<file path="config.mk">
export PLATFORM = asap7
export DESIGN_NAME = frame_dispatch_sel
export DESIGN_NICKNAME = d
export VERILOG_FILES = /design/src/rtl/frame_dispatch_sel.sv
export SDC_FILE = /design/constraint.sdc
export NUM_CORES = 1
export LEC_CHECK = 0
export ABC_AREA = 1
export ABC_CLOCK_PERIOD_IN_PS = 450
export BUFFER_PORTS_ARGS = -buffer_cell BUFx2_ASAP7_75t_R
export CORE_ASPECT_RATIO = 0.9
export CORE_MARGIN = 0.5
export CORE_UTILIZATION = 50
export CORNER = TC
export DETAILED_ROUTE_END_ITERATION = 8
export PLACE_DENSITY = 0.74
export RECOVER_POWER = 50
export SYNTH_ARGS = -nofsm -noshare
export SYNTH_HDL_FRONTEND = slang
export SYNTH_SLANG_ARGS = --single-unit
</file>
<file path="constraint.sdc">
# times in ps, capacitances in fF
create_clock -name clk -period 450 [get_ports clk]
set_input_delay 45 -clock clk [delete_from_list [all_inputs] [get_ports clk]]
set_output_delay 45 -clock clk [all_outputs]
set_load 2 [all_outputs]
</file>
<file path="src/rtl/frame_dispatch_sel.sv">
// Frame dispatcher: latches a destination from each SOP header, waits for the target FIFO(s),
// then forwards the frame with zero latency or drops it on timeout.
// Optional broadcast on header bit 7 is enabled by defining FRAME_DISPATCH_BCAST_EN.
module frame_dispatch_sel #(
    parameter int unsigned PORT_NUM = 4,
    parameter int unsigned DATA_W   = 8,
    parameter int unsigned TIMEOUT  = 255
) (
    input  logic                clk,
    input  logic                rst,
    input  logic                in_valid,
    input  logic                in_sop,
    input  logic                in_eop,
    input  logic [DATA_W-1:0]   in_data,
    output logic                in_ready,
    input  logic [PORT_NUM-1:0] fifo_full,
    output logic [PORT_NUM-1:0] bus_sel,
    output logic                out_valid,
    output logic [DATA_W-1:0]   out_data,
    output logic                out_sop,
    output logic                out_eop,
    output logic [15:0]         drop_cnt
);

    localparam int unsigned DEST_W = (PORT_NUM > 1) ? $clog2(PORT_NUM) : 1;

    typedef enum logic [1:0] {StIdle, StWait, StFwd, StDrop} state_t;

    state_t              r_state;
    logic [PORT_NUM-1:0] r_bus_sel;
    logic                r_bad_dest;
    logic [7:0]          r_wait_cnt;
    logic [15:0]         r_drop_cnt;

    logic [DEST_W-1:0]   w_dest;
    logic                w_bad_dest;
    logic                w_bcast;
    logic [PORT_NUM-1:0] w_mask;
    logic                w_blocked;
    logic                w_to_hit;
    logic                w_in_ready;
    logic                w_out_valid;

    assign w_dest     = in_data[DEST_W-1:0];
    assign w_bad_dest = (32'(w_dest) >= PORT_NUM);

`ifdef FRAME_DISPATCH_BCAST_EN
    assign w_bcast = in_data[7];
`else
    assign w_bcast = 1'b0;
`endif

    // An out-of-range destination shifts out to an empty mask; r_bad_dest sends it to DROP.
    assign w_mask    = w_bcast ? {PORT_NUM{1'b1}} : (PORT_NUM'(1) << w_dest);
    assign w_blocked = |(fifo_full & r_bus_sel);
    assign w_to_hit  = (({1'b0, r_wait_cnt} + 9'd1) >= 9'(TIMEOUT));

    always_comb begin
        w_in_ready = 1'b0;
        unique case (r_state)
            StIdle: w_in_ready = in_valid && !in_sop;
            StWait: w_in_ready = 1'b0;
            StFwd:  w_in_ready = !w_blocked;
            StDrop: w_in_ready = 1'b1;
            default: w_in_ready = 1'b0;
        endcase
        if (rst) begin
            w_in_ready = 1'b0;
        end
    end

    assign w_out_valid = (r_state == StFwd) && in_valid && w_in_ready;

    assign in_ready  = w_in_ready;
    assign out_valid = w_out_valid;
    assign out_data  = w_out_valid ? in_data : '0;
    assign out_sop   = w_out_valid && in_sop;
    assign out_eop   = w_out_valid && in_eop;
    assign bus_sel   = r_bus_sel;
    assign drop_cnt  = r_drop_cnt;

    always_ff @(posedge clk or posedge rst) begin
        if (rst) begin
            r_state    <= StIdle;
            r_bus_sel  <= '0;
            r_bad_dest <= 1'b0;
            r_wait_cnt <= '0;
            r_drop_cnt <= '0;
        end else begin
            unique case (r_state)
                StIdle: begin
                    // The SOP beat is only inspected here; it stays on the bus until FWD/DROP.
                    if (in_valid && in_sop) begin
                        r_bus_sel  <= w_mask;
                        r_bad_dest <= !w_bcast && w_bad_dest;
                        r_wait_cnt <= '0;
                        r_state    <= StWait;
                    end
                end
                StWait: begin
                    if (!r_bad_dest && !w_blocked) begin
                        r_state <= StFwd;
                    end else if (r_bad_dest || w_to_hit) begin
                        r_state   <= StDrop;
                        r_bus_sel <= '0;
                        if (r_drop_cnt != 16'hFFFF) begin
                            r_drop_cnt <= r_drop_cnt + 16'd1;
                        end
                    end else begin
                        r_wait_cnt <= r_wait_cnt + 8'd1;
                    end
                end
                StFwd: begin
                    if (w_out_valid && in_eop) begin
                        r_state   <= StIdle;
                        r_bus_sel <= '0;
                    end
                end
                StDrop: begin
                    if (in_valid && in_eop) begin
                        r_state <= StIdle;
                    end
                end
                default: r_state <= StIdle;
            endcase
        end
    end

endmodule

</file>
==> out/results.txt, run 1 <==
total CTS buffers -> 5
worst rel slew slack -> 58.3%
M4 Usage GRT -> 2.46%
total wire length -> 548 um
fin cells -> 393
CTS root buffer -> BUFx2
most frequent cell after synthesis -> INVx1
M3 Track Usage GR -> 16.2%
CTS Buffer Depth -> 2
type of origin of the critical path -> flop
pwr/cell area -> 7140 nW/um^2
max-slew violations -> 0
Total GRT Usage -> 8.53%
final worst setup slack -> 82.0 ps
Max-Cap Viols -> 0
Area growth syn-to-layout -> 20.5%
Fmax -> 2720 MHz
Pre-antenna DRT Iters -> 2
critical path class -> reg2out
# resized after CTS -> 0
Die Width -> 9.59 um
Synth top cells by count -> INVx1 (44), NAND2x1 (36), DFFASRHQNx1 (30)
largest net degree at the start of global routing -> 31
GP Congestion -> 0.532
Die Area -> 83.7 um^2
CTS tree -> done
M2 Use GR -> 20.1%
# Post-CTS Setup Buffers -> 0
Worst-path clk slew -> 30 ps
top post-synthesis cells by area -> DFFASRHQNx1 (34%), OAI21x1 (10%), NAND2x1 (9.5%)
Layout Nets -> 353
Synth cell types -> 25
I/O pin cnt -> 49
Final Skew -> 6.48 ps
H-tree levels -> 2
Setup crit end kind -> primary output
via count -> 2,356
Routed Antenna Nets -> 0
Arrival @ worst endpoint -> 323 ps
first-pass GRT wire length -> 919 um
Post-CTS Hold Buffers -> 0
ANT cells -> 0
synthesized flop and latch total -> 30
post-route DRC violation count -> 0
dpl hpwl -> 437 um
P_leak -> 33.4 nW
initial core utilization -> 51.5%
status -> completed
drt wl/cell -> 1.39 um
Seq/Total Area, Yosys -> 34.2%
Hold Fails Final Rpt -> 0
top cell type by total area after synthesis -> DFFASRHQNx1
total negative slack -> 0 ps
CP max FO -> 8
yosys warns -> 1
drt first-iter violations -> 29
syn avg cell area -> 0.130 um^2
dominant synthesized flop cell -> DFFASRHQNx1
Tmin final -> 368 ps
site row count -> 28
crit share post-route -> 81.8%
Skew-Pair Late Insertion Delay -> 53 ps
Async S/R FF share, synth -> 100%
Gate Count Post-Synth -> 256
dpl ws -> 97.1 ps
min-delay worst type -> in2reg
Placed Cells -> 385
maximum VDD drop -> 2.31 mV
RSZ-0062 raised after global routing -> false
DIE HEIGHT -> 8.73 um
Finished Core Util -> 62.1%
Req. time, crit path -> 405 ps
Sinks on Clock Net -> 30
number of port buffers -> 48
Synth Cell Area -> 33.2 um^2
routed vias/inst -> 5.99
fraction of layout instances using a drive strength above 1 -> 28.2%
Tightest Pin Transition -> 134 ps
Core Area -> 64.5 um^2
gr busiest metal -> M2
top-area cell type share of the netlist area -> 34.2%
GRT overflow -> 0
# setup viols final -> 0
number of global-route vias before repair -> 2,214
metrics by stage:
step,hold WS [ps],power (mW),instance area (um^2)
final,34.6,0.286,40.0
after global routing,34.5,0.297,40.0
after CTS,30.3,0.287,40.1
after detailed placement,56.6,0.228,39.2
after global placement,56.1,0.227,39.2
after floorplan,54.8,0.207,34.5
final timing paths:
kind	from	endpoint	slack (ps)	cells after the start
worst max-delay path	r_state[0]$_DFFE_PP0P_	out_data[2]	82	5
worst min-delay path	in_data[1]	bus_sel[2]$_DFFE_PP0P_	35	4
worst max register to register	r_wait_cnt[2]$_DFFE_PP0P_	drop_cnt[0]$_DFFE_PP0P_	95	9
worst min register to register	drop_cnt[3]$_DFFE_PP0P_	drop_cnt[3]$_DFFE_PP0P_	55	1
max in group asynchronous	rst	r_wait_cnt[4]$_DFFE_PP0P_	371	3
min in group asynchronous	rst	r_state[0]$_DFFE_PP0P_	43	3
layout by cell type, fill, tap and decap left out, drive strengths merged:
cell	instances
AND2	7
AND3	16
AND4	2
AO21	9
AOI21	7
AOI211	1
AOI22	2
BUF	57
DFFASRHQN	30
INV	48
NAND2	38
NAND3	12
NOR2	24
NOR3	4
OA21	4
OAI21	29
OR3	1
TIEHI	30
XNOR2	2
XOR2	14
critical path, cell delays in order, from the launching register on:
cell and delay (ps):
DFFASRHQNx1 93, INVx1 37, NOR2x1 38, AOI21x1 46
AND3x1 35, BUFx2 22
metal layers:
layer / wire length [um] / part of all wire [%]
M6: 0 / 0
M4: 44 / 8.0
M2: 210 / 38
M5: 24 / 4.4
M3: 267 / 49
M7: 0 / 0
state kept, by name (all words and copies together) (netlist names):
signal and flops:
r_wait_cnt 8, drop_cnt 16, bus_sel 4, r_state 2
cell type report:
class | instances | area [um^2]
sequential | 30 | 11.4
clock inverter | 1 | 0.0729
inverter | 47 | 2.10
multi-input combinational | 172 | 19.1
timing repair buffer | 50 | 3.66
tap | 56 | 1.63
fill | 394 | 24.5
clock buffer | 7 | 0.773
tie | 30 | 1.31
power by group:
| part | total (mW) | internal (mW) | switching, mW |
|---|---|---|---|
| combinational | 0.142 | 0.0461 | 0.0962 |
| sequential | 0.0839 | 0.0727 | 0.0112 |
| clock | 0.0596 | 0.0307 | 0.0288 |
| total | 0.286 | 0.150 | 0.136 |
logic make-up after synthesis:
| kind of cell | synth area share (%) |
|---|---|
| buffers and inverters | 8.08 |
| xor gates and xnor gates | 7.77 |
| DFF | 34.2 |
| AOI/OAI and AO/OA | 17.6 |
| other | 0.132 |
| and+or+nand+nor | 32.1 |
(Power assumes the default switching activity.)
==> run 2: changes to the inputs <==
--- a/config.mk
+++ b/config.mk
@@ -6,7 +6,7 @@
 export NUM_CORES = 1
 export LEC_CHECK = 0
 export ABC_AREA = 1
-export ABC_CLOCK_PERIOD_IN_PS = 450
+export ABC_CLOCK_PERIOD_IN_PS = 351
 export BUFFER_PORTS_ARGS = -buffer_cell BUFx2_ASAP7_75t_R
 export CORE_ASPECT_RATIO = 0.9
 export CORE_MARGIN = 0.5
==> constraint.sdc (replaced) <==
# times in ps, capacitances in fF
create_clock -name clk -period 351 [get_ports clk]
set_input_delay 35.1 -clock clk [delete_from_list [all_inputs] [get_ports clk]]
set_output_delay 35.1 -clock clk [all_outputs]
set_load 2 [all_outputs]
==> run 2 against run 1 <==
- flip-flop and latch count unchanged
- combinational power rose by 38%
- clock skew is 1.1 ps lower
- clock power grew 27%
- final area is 1.2% higher
- highest routed layer unchanged
==> out/results.txt, run 2 (synthesis results as in run 1) <==
Sinks on Clock Net -> 30 (unchanged)
status -> completed
total negative slack -> 0 ps (unchanged)
CP max FO -> 25 (+17)
Worst-path clk slew -> 30 ps (about the same)
drt wl/cell -> 1.34 um (-4.1%)
pwr/cell area -> 9190 nW/um^2 (+29%)
Arrival @ worst endpoint -> 363 ps (+40 ps)
commonest non-fill, non-tap cells in the layout -> BUFx2 (54), INVx1 (44), NAND2x1 (36)
number of port buffers -> 48 (unchanged)
Die Width -> 9.59 um (unchanged)
max reg flops -> 16 (unchanged)
HP Start -> in_data[1]
min-delay worst type -> in2reg
H-tree levels -> 2 (unchanged)
r2r setup slk -> 21 ps (-74 ps)
Tmin final -> 330 ps
P_leak -> 34.3 nW (+2.8%)
DIE HEIGHT -> 8.73 um (unchanged)
Total GRT Usage -> 8.49% (-0.038 points)
switching portion of total power -> 46.6% (-1.1 points)
Layout Nets -> 358 (+1.4%)
Worst Hold Path EP -> bus_sel[2]$_DFFE_PP0P_
# Post-CTS Setup Buffers -> 1 (+1)
Die Area -> 83.7 um^2 (unchanged)
sequential power share -> 27.0% (-2.4 points)
fillers -> 374 (-5.1%)
Skew-Pair Late Insertion Delay -> 51 ps (about the same)
post-route DRC violation count -> 0 (unchanged)
type of origin of the critical path -> flop
routed vias/inst -> 5.80 (-3.3%)
fraction of layout instances using a drive strength above 1 -> 29.2% (+1.0 points)
Area growth syn-to-layout -> 22.0%
drt first-iter violations -> 27 (-6.9%)
Pre-antenna DRT Iters -> 2 (unchanged)
CTS tree -> done
Post-CTS Hold Buffers -> 0 (unchanged)
# resized after CTS -> 0 (unchanged)
final worst setup slack -> 20.9 ps (-61.1 ps)
dpl ws -> 28.9 ps (-68.2 ps)
max-slew violations -> 0 (unchanged)
GRT overflow -> 0 (unchanged)
total CTS buffers -> 5 (unchanged)
Max-Cap Viols -> 0 (unchanged)
site row count -> 28 (unchanged)
worst rel slew slack -> 58.8% (+0.49 points)
I/O pin cnt -> 49 (unchanged)
Clock Power Share -> 20.3% (-0.5 points)
sw power -> 0.173 mW (+27%)
CTS Buffer Depth -> 2 (unchanged)
commonest non-fill, non-tap cell in the layout -> BUFx2
P_int -> 0.199 mW (+33%)
R2R depth -> 9 (unchanged)
initial core utilization -> 51.5% (unchanged)
# setup viols final -> 0 (unchanged)
CTS root buffer -> BUFx2
Fmax -> 3030 MHz
Routed Antenna Nets -> 0 (unchanged)
first-pass GRT wire length -> 919 um (unchanged)
via count -> 2,308 (-2.0%)
logic gate share of total power -> 52.7% (+2.9 points)
number of global-route vias before repair -> 2,177 (-1.7%)
Hold Fails Final Rpt -> 0 (unchanged)
hold path cells -> 4 (unchanged)
Core Area -> 64.5 um^2 (unchanged)
Tightest Pin Transition -> 132 ps (-1.58 ps)
crit share post-route -> 94.1%
RSZ-0062 raised after global routing -> false
largest net degree at the start of global routing -> 31 (unchanged)
maximum VDD drop -> 3.29 mV (+42%)
total wire length -> 532 um (-2.9%)
ANT cells -> 0 (unchanged)
Final Skew -> 5.41 ps (-1.07 ps)
critical register-to-register path startpoint -> r_wait_cnt[0]$_DFFE_PP0P_
critical path class -> reg2reg
r2r endpoint -> drop_cnt[0]$_DFFE_PP0P_
Req. time, crit path -> 384 ps (-21 ps)
GP Congestion -> 0.515 (-3.1%)
Setup crit end kind -> flop
dpl hpwl -> 424 um (-3.0%)
==> run 2: cell types whose count changed in the layout (fill, tap and decap cells not counted) <==
cell | before | now
BUFx3 | 1 | 5
BUFx6f | 0 | 1
==> run 2: power by group through the flow <==
stage               registers, mW  logic [mW]  clock network (mW)
CTS                         0.101       0.197              0.0768
finish                      0.101       0.196              0.0755
global route                0.101       0.207              0.0797
floorplan                   0.105       0.160                   0
detailed placement          0.107       0.190                   0
global placement            0.107       0.189                   0
==> run 2: stage by stage <==
stage | instance area [um^2] | total power, mW | utilization (%) | instances | hold WS [ps]
finish | 40.5 | 0.372 | 62.8 | 398 | 24.8
global placement | 39.6 | 0.296 | 61.4 | 389 | 56.1
floorplan | 34.5 | 0.265 | - | 285 | 54.8
detailed placement | 39.6 | 0.297 | 61.4 | 389 | 56.6
CTS | 40.5 | 0.374 | 62.9 | 398 | 22.2
global route | 40.5 | 0.387 | 62.8 | 398 | 24.1
==> run 2: worst max path at each step <==
stage / from / slack (ps) / to / cells after the start
CTS: r_wait_cnt[0]$_DFFE_PP0P_ / 25 / drop_cnt[0]$_DFFE_PP0P_ / 9
floorplan: r_wait_cnt[1]$_DFFE_PP0P_ / 18 / drop_cnt[10]$_DFFE_PP0P_ / 10
detailed placement: r_wait_cnt[0]$_DFFE_PP0P_ / 29 / r_wait_cnt[0]$_DFFE_PP0P_ / 9
global route: r_wait_cnt[0]$_DFFE_PP0P_ / 7 / drop_cnt[14]$_DFFE_PP0P_ / 10
global placement: r_wait_cnt[0]$_DFFE_PP0P_ / 33 / r_wait_cnt[0]$_DFFE_PP0P_ / 9
finish: r_wait_cnt[0]$_DFFE_PP0P_ / 21 / drop_cnt[0]$_DFFE_PP0P_ / 9
==> run 2: worst max-delay path, cell delays in order, from the launching register on <==
cell and delay [ps]:
DFFASRHQNx1 75, NOR2x2 28, NAND3x1 30, NOR2x1 18
NAND2x1 18, OAI21x1 25, NAND2x2 22, AOI21x1 14
BUFx6f 33, XOR2x2 41
==> run 2: cell type report <==
| type | instances | area [um^2] | area share (%) |
|---|---|---|---|
| sequential | 30 | 11.4 | 28.1 |
| tap | 56 | 1.63 | 4.03 |
| clock buffer | 7 | 0.773 | 1.91 |
| tie | 30 | 1.31 | 3.24 |
| multi-input combinational | 172 | 19.1 | 47.2 |
| inverter | 47 | 2.10 | 5.18 |
| clock inverter | 1 | 0.0729 | 0.180 |
| timing repair buffer | 55 | 4.16 | 10.3 |
==> run 2: per-layer routing <==
layer	up-vias	global-route usage [%]	wire length, um
M5	0	3.16	26
M4	43	2.41	26
M3	89	16.2	266
M7	-	0	0
M6	0	0	0
M2	1232	19.9	214
M1	944	-	-
==> run 3: changes to the inputs <==
--- a/config.mk
+++ b/config.mk
@@ -9,10 +9,11 @@
 export ABC_CLOCK_PERIOD_IN_PS = 351
 export BUFFER_PORTS_ARGS = -buffer_cell BUFx2_ASAP7_75t_R
 export CORE_ASPECT_RATIO = 0.9
-export CORE_MARGIN = 0.5
+export CORE_MARGIN = 1
 export CORE_UTILIZATION = 50
 export CORNER = TC
 export DETAILED_ROUTE_END_ITERATION = 8
+export MAX_ROUTING_LAYER = M5
 export PLACE_DENSITY = 0.74
 export RECOVER_POWER = 50
 export SYNTH_ARGS = -nofsm -noshare
==> constraint.sdc (replaced) <==
# times in ps, capacitances in fF
create_clock -name clk -period 351 [get_ports clk]
set_input_delay 35.1 -clock clk [delete_from_list [all_inputs] [get_ports clk]]
set_output_delay 35.1 -clock clk [all_outputs]
set_load 5 [all_outputs]
==> run 3 against run 2 <==
- clock skew shrank 0.37 ps
- fmax shrank 2.9%
- final area shrank 0.25%
- clock-buffer cell count is the same
- hold slack gained 0.68 ps
- total power grew 2.0%
- critical path type unchanged
==> out/results.txt, run 3 (synthesis results as in run 1) <==
status -> completed
critical register-to-register path startpoint -> r_wait_cnt[1]$_DFFE_PP0P_
pwr/cell area -> 9400 nW/um^2 (+2.3%)
CP max FO -> 10 (-60%)
Worst path max stage delay -> 83 ps (+8 ps)
Register Area -> 11.4 um^2 (unchanged)
Area growth syn-to-layout -> 21.7%
GP Congestion -> 0.550 (+6.7%)
# setup viols final -> 0 (unchanged)
drt first-iter violations -> 42 (+56%)
Placed Cells -> 389 (unchanged)
I/O pin cnt -> 49 (unchanged)
r2r endpoint -> r_wait_cnt[0]$_DFFE_PP0P_
Worst Hold Path EP -> bus_sel[2]$_DFFE_PP0P_
Die Area -> 103 um^2 (+23%)
Core Area -> 64.5 um^2 (unchanged)
Total GRT Usage -> 9.03% (+0.54 points)
drt wl/cell -> 1.39 um (+3.8%)
HP Start -> in_data[1]
Multi-input gate area -> 19.1 um^2 (unchanged)
maximum VDD drop -> 3.36 mV (+2.2%)
# resized after CTS -> 0 (unchanged)
# Post-CTS Setup Buffers -> 0 (-1)
initial core utilization -> 51.5% (unchanged)
Req. time, crit path -> 386 ps (+2 ps)
Tightest Pin Transition -> 134 ps (+2.04 ps)
routed vias/inst -> 5.85 (+0.90%)
ANT cells -> 0 (unchanged)
critical path class -> reg2reg
hold path cells -> 4 (unchanged)
type of origin of the critical path -> flop
Sinks on Clock Net -> 30 (unchanged)
dpl ws -> 18.9 ps (-9.97 ps)
CTS tree -> done
worst rel slew slack -> 58.1% (-0.64 points)
Post-CTS Hold Buffers -> 0 (unchanged)
number of port buffers -> 48 (unchanged)
total CTS buffers -> 5 (unchanged)
M3 routed WL -> 267 um (+0.38%)
Clock Power Share -> 19.3% (-1.0 points)
Max-Cap Viols -> 0 (unchanged)
Tmin final -> 340 ps (+10.0 ps)
commonest non-fill, non-tap cell in the layout -> BUFx2
Pre-antenna DRT Iters -> 3 (+1)
CTS root buffer -> BUFx2
DR WL M4 -> 41 um (+58%)
DIE HEIGHT -> 9.73 um (+11%)
Worst-path clk slew -> 29 ps (about the same)
total wire length -> 551 um (+3.6%)
fin cells -> 397 (-0.25%)
r2r setup slk -> 11 ps (-10 ps)
largest net degree at the start of global routing -> 31 (unchanged)
Arrival @ worst endpoint -> 376 ps (+12 ps)
dpl hpwl -> 454 um (+7.0%)
CP Cell Sequence -> NOR2x2 > NAND2x2 > XOR2x1 > NAND2x1 > OAI21x1 > AND2x2 > NOR2x2 > INVx1 > OA21x2
P_int -> 0.196 mW (-1.4%)
Routed Antenna Nets -> 0 (unchanged)
site row count -> 28 (unchanged)
logic gate share of total power -> 54.1% (+1.4 points)
power after layout -> 0.380 mW (+2.0%)
sequential power share -> 26.6% (-0.4 points)
Hold Fails Final Rpt -> 0 (unchanged)
CP max-delay cell -> DFFASRHQNx1
fraction of layout instances using a drive strength above 1 -> 29.0% (-0.21 points)
DRT M2 WL -> 208 um (-2.8%)
H-tree levels -> 2 (unchanged)
hold slack -> 25.5 ps (+0.682 ps)
post-route DRC violation count -> 0 (unchanged)
max reg flops -> 16 (unchanged)
min-delay worst type -> in2reg
GRT overflow -> 0 (unchanged)
RSZ-0062 raised after global routing -> false
switching portion of total power -> 48.4% (+1.8 points)
sw power -> 0.184 mW (+6.0%)
fillers -> 382 (+2.1%)
max-slew violations -> 0 (unchanged)
Fmax -> 2940 MHz (-2.9%)
via count -> 2,323 (+0.65%)
P_leak -> 34.1 nW (-0.63%)
number of global-route vias before repair -> 2,230 (+2.4%)
Die Width -> 10.6 um (+10%)
Setup crit end kind -> flop
R2R depth -> 9 (unchanged)
CP dominant cell by count -> NOR2x2
final worst setup slack -> 10.9 ps (-10.0 ps)
Final Skew -> 5.04 ps (-0.370 ps)
Skew-Pair Late Insertion Delay -> 51 ps (about the same)
commonest non-fill, non-tap cells in the layout -> BUFx2 (54), INVx1 (44), NAND2x1 (36)
crit share post-route -> 96.9% (+2.8 points)
CTS Buffer Depth -> 2 (unchanged)
total negative slack -> 0 ps (unchanged)
first-pass GRT wire length -> 961 um (+4.6%)
Layout Nets -> 357 (-0.28%)
-- run 3: cell types whose count changed in the layout (fill, tap and decap cells not counted) --
cell / change
BUFx10: -1
BUFx8: +1
BUFx3: -1
INVx4: +1
INVx3: -1
-- run 3: through the flow --
stage | instance area [um^2] | util [%]
floorplan | 34.5 | -
global placement | 39.6 | 61.4
detailed placement | 39.6 | 61.4
CTS | 40.4 | 62.7
global route | 40.4 | 62.7
finish | 40.4 | 62.7
-- run 3: area by class of cell --
| type | instances | share of cell area, % |
|---|---|---|
| flip-flops and latches | 30 | 28.1 |
| repair buffers | 54 | 10.1 |
| clock buffers | 7 | 1.84 |
| multi-input cells | 172 | 47.3 |
| well taps | 56 | 4.04 |
| tie cells | 30 | 3.25 |
| clock inverters | 1 | 0.216 |
| inverters | 47 | 5.19 |
-- run 3: power by group through the flow --
stage | clock [mW] | sequential [mW] | combinational (mW)
2_1_floorplan | 0 | 0.105 | 0.170
3_3_place_gp | 0 | 0.104 | 0.204
3_5_place_dp | 0 | 0.104 | 0.206
4_1_cts | 0.0754 | 0.101 | 0.206
5_1_grt | 0.0784 | 0.102 | 0.216
6_report | 0.0734 | 0.101 | 0.206
-- run 3: worst max-delay path by stage --
stage / start / end / slack, ps / depth (start not counted)
2_1_floorplan: rst / bus_sel[0]$_DFFE_PP0P_ / 14 / 7
5_1_grt: r_wait_cnt[1]$_DFFE_PP0P_ / drop_cnt[0]$_DFFE_PP0P_ / 0.7 / 9
3_3_place_gp: r_wait_cnt[1]$_DFFE_PP0P_ / drop_cnt[14]$_DFFE_PP0P_ / 25 / 10
3_5_place_dp: r_wait_cnt[1]$_DFFE_PP0P_ / r_wait_cnt[7]$_DFFE_PP0P_ / 19 / 9
6_report: r_wait_cnt[1]$_DFFE_PP0P_ / r_wait_cnt[0]$_DFFE_PP0P_ / 11 / 9
4_1_cts: r_wait_cnt[1]$_DFFE_PP0P_ / r_wait_cnt[0]$_DFFE_PP0P_ / 14 / 9
-- run 3: metal layers --
layer / global-route usage [%] / vias to the layer above / part of all wire [%]
M2: 15.8 / 1230 / 38
M7: - / - / 0
M4: 2.34 / 43 / 7.4
M1: - / 942 / -
M3: 13.0 / 108 / 48
M5: 3.00 / 0 / 6.2
M6: - / 0 / 0
-- run 3: critical path, delay by kind of cell, from the launching register on --
family	cells	cell delay, ps
AO/OA/AOI/OAI	2	55
XOR/XNOR	1	27
buffers and inverters	1	25
flip-flops	1	83
AND/OR/NAND/NOR	5	130
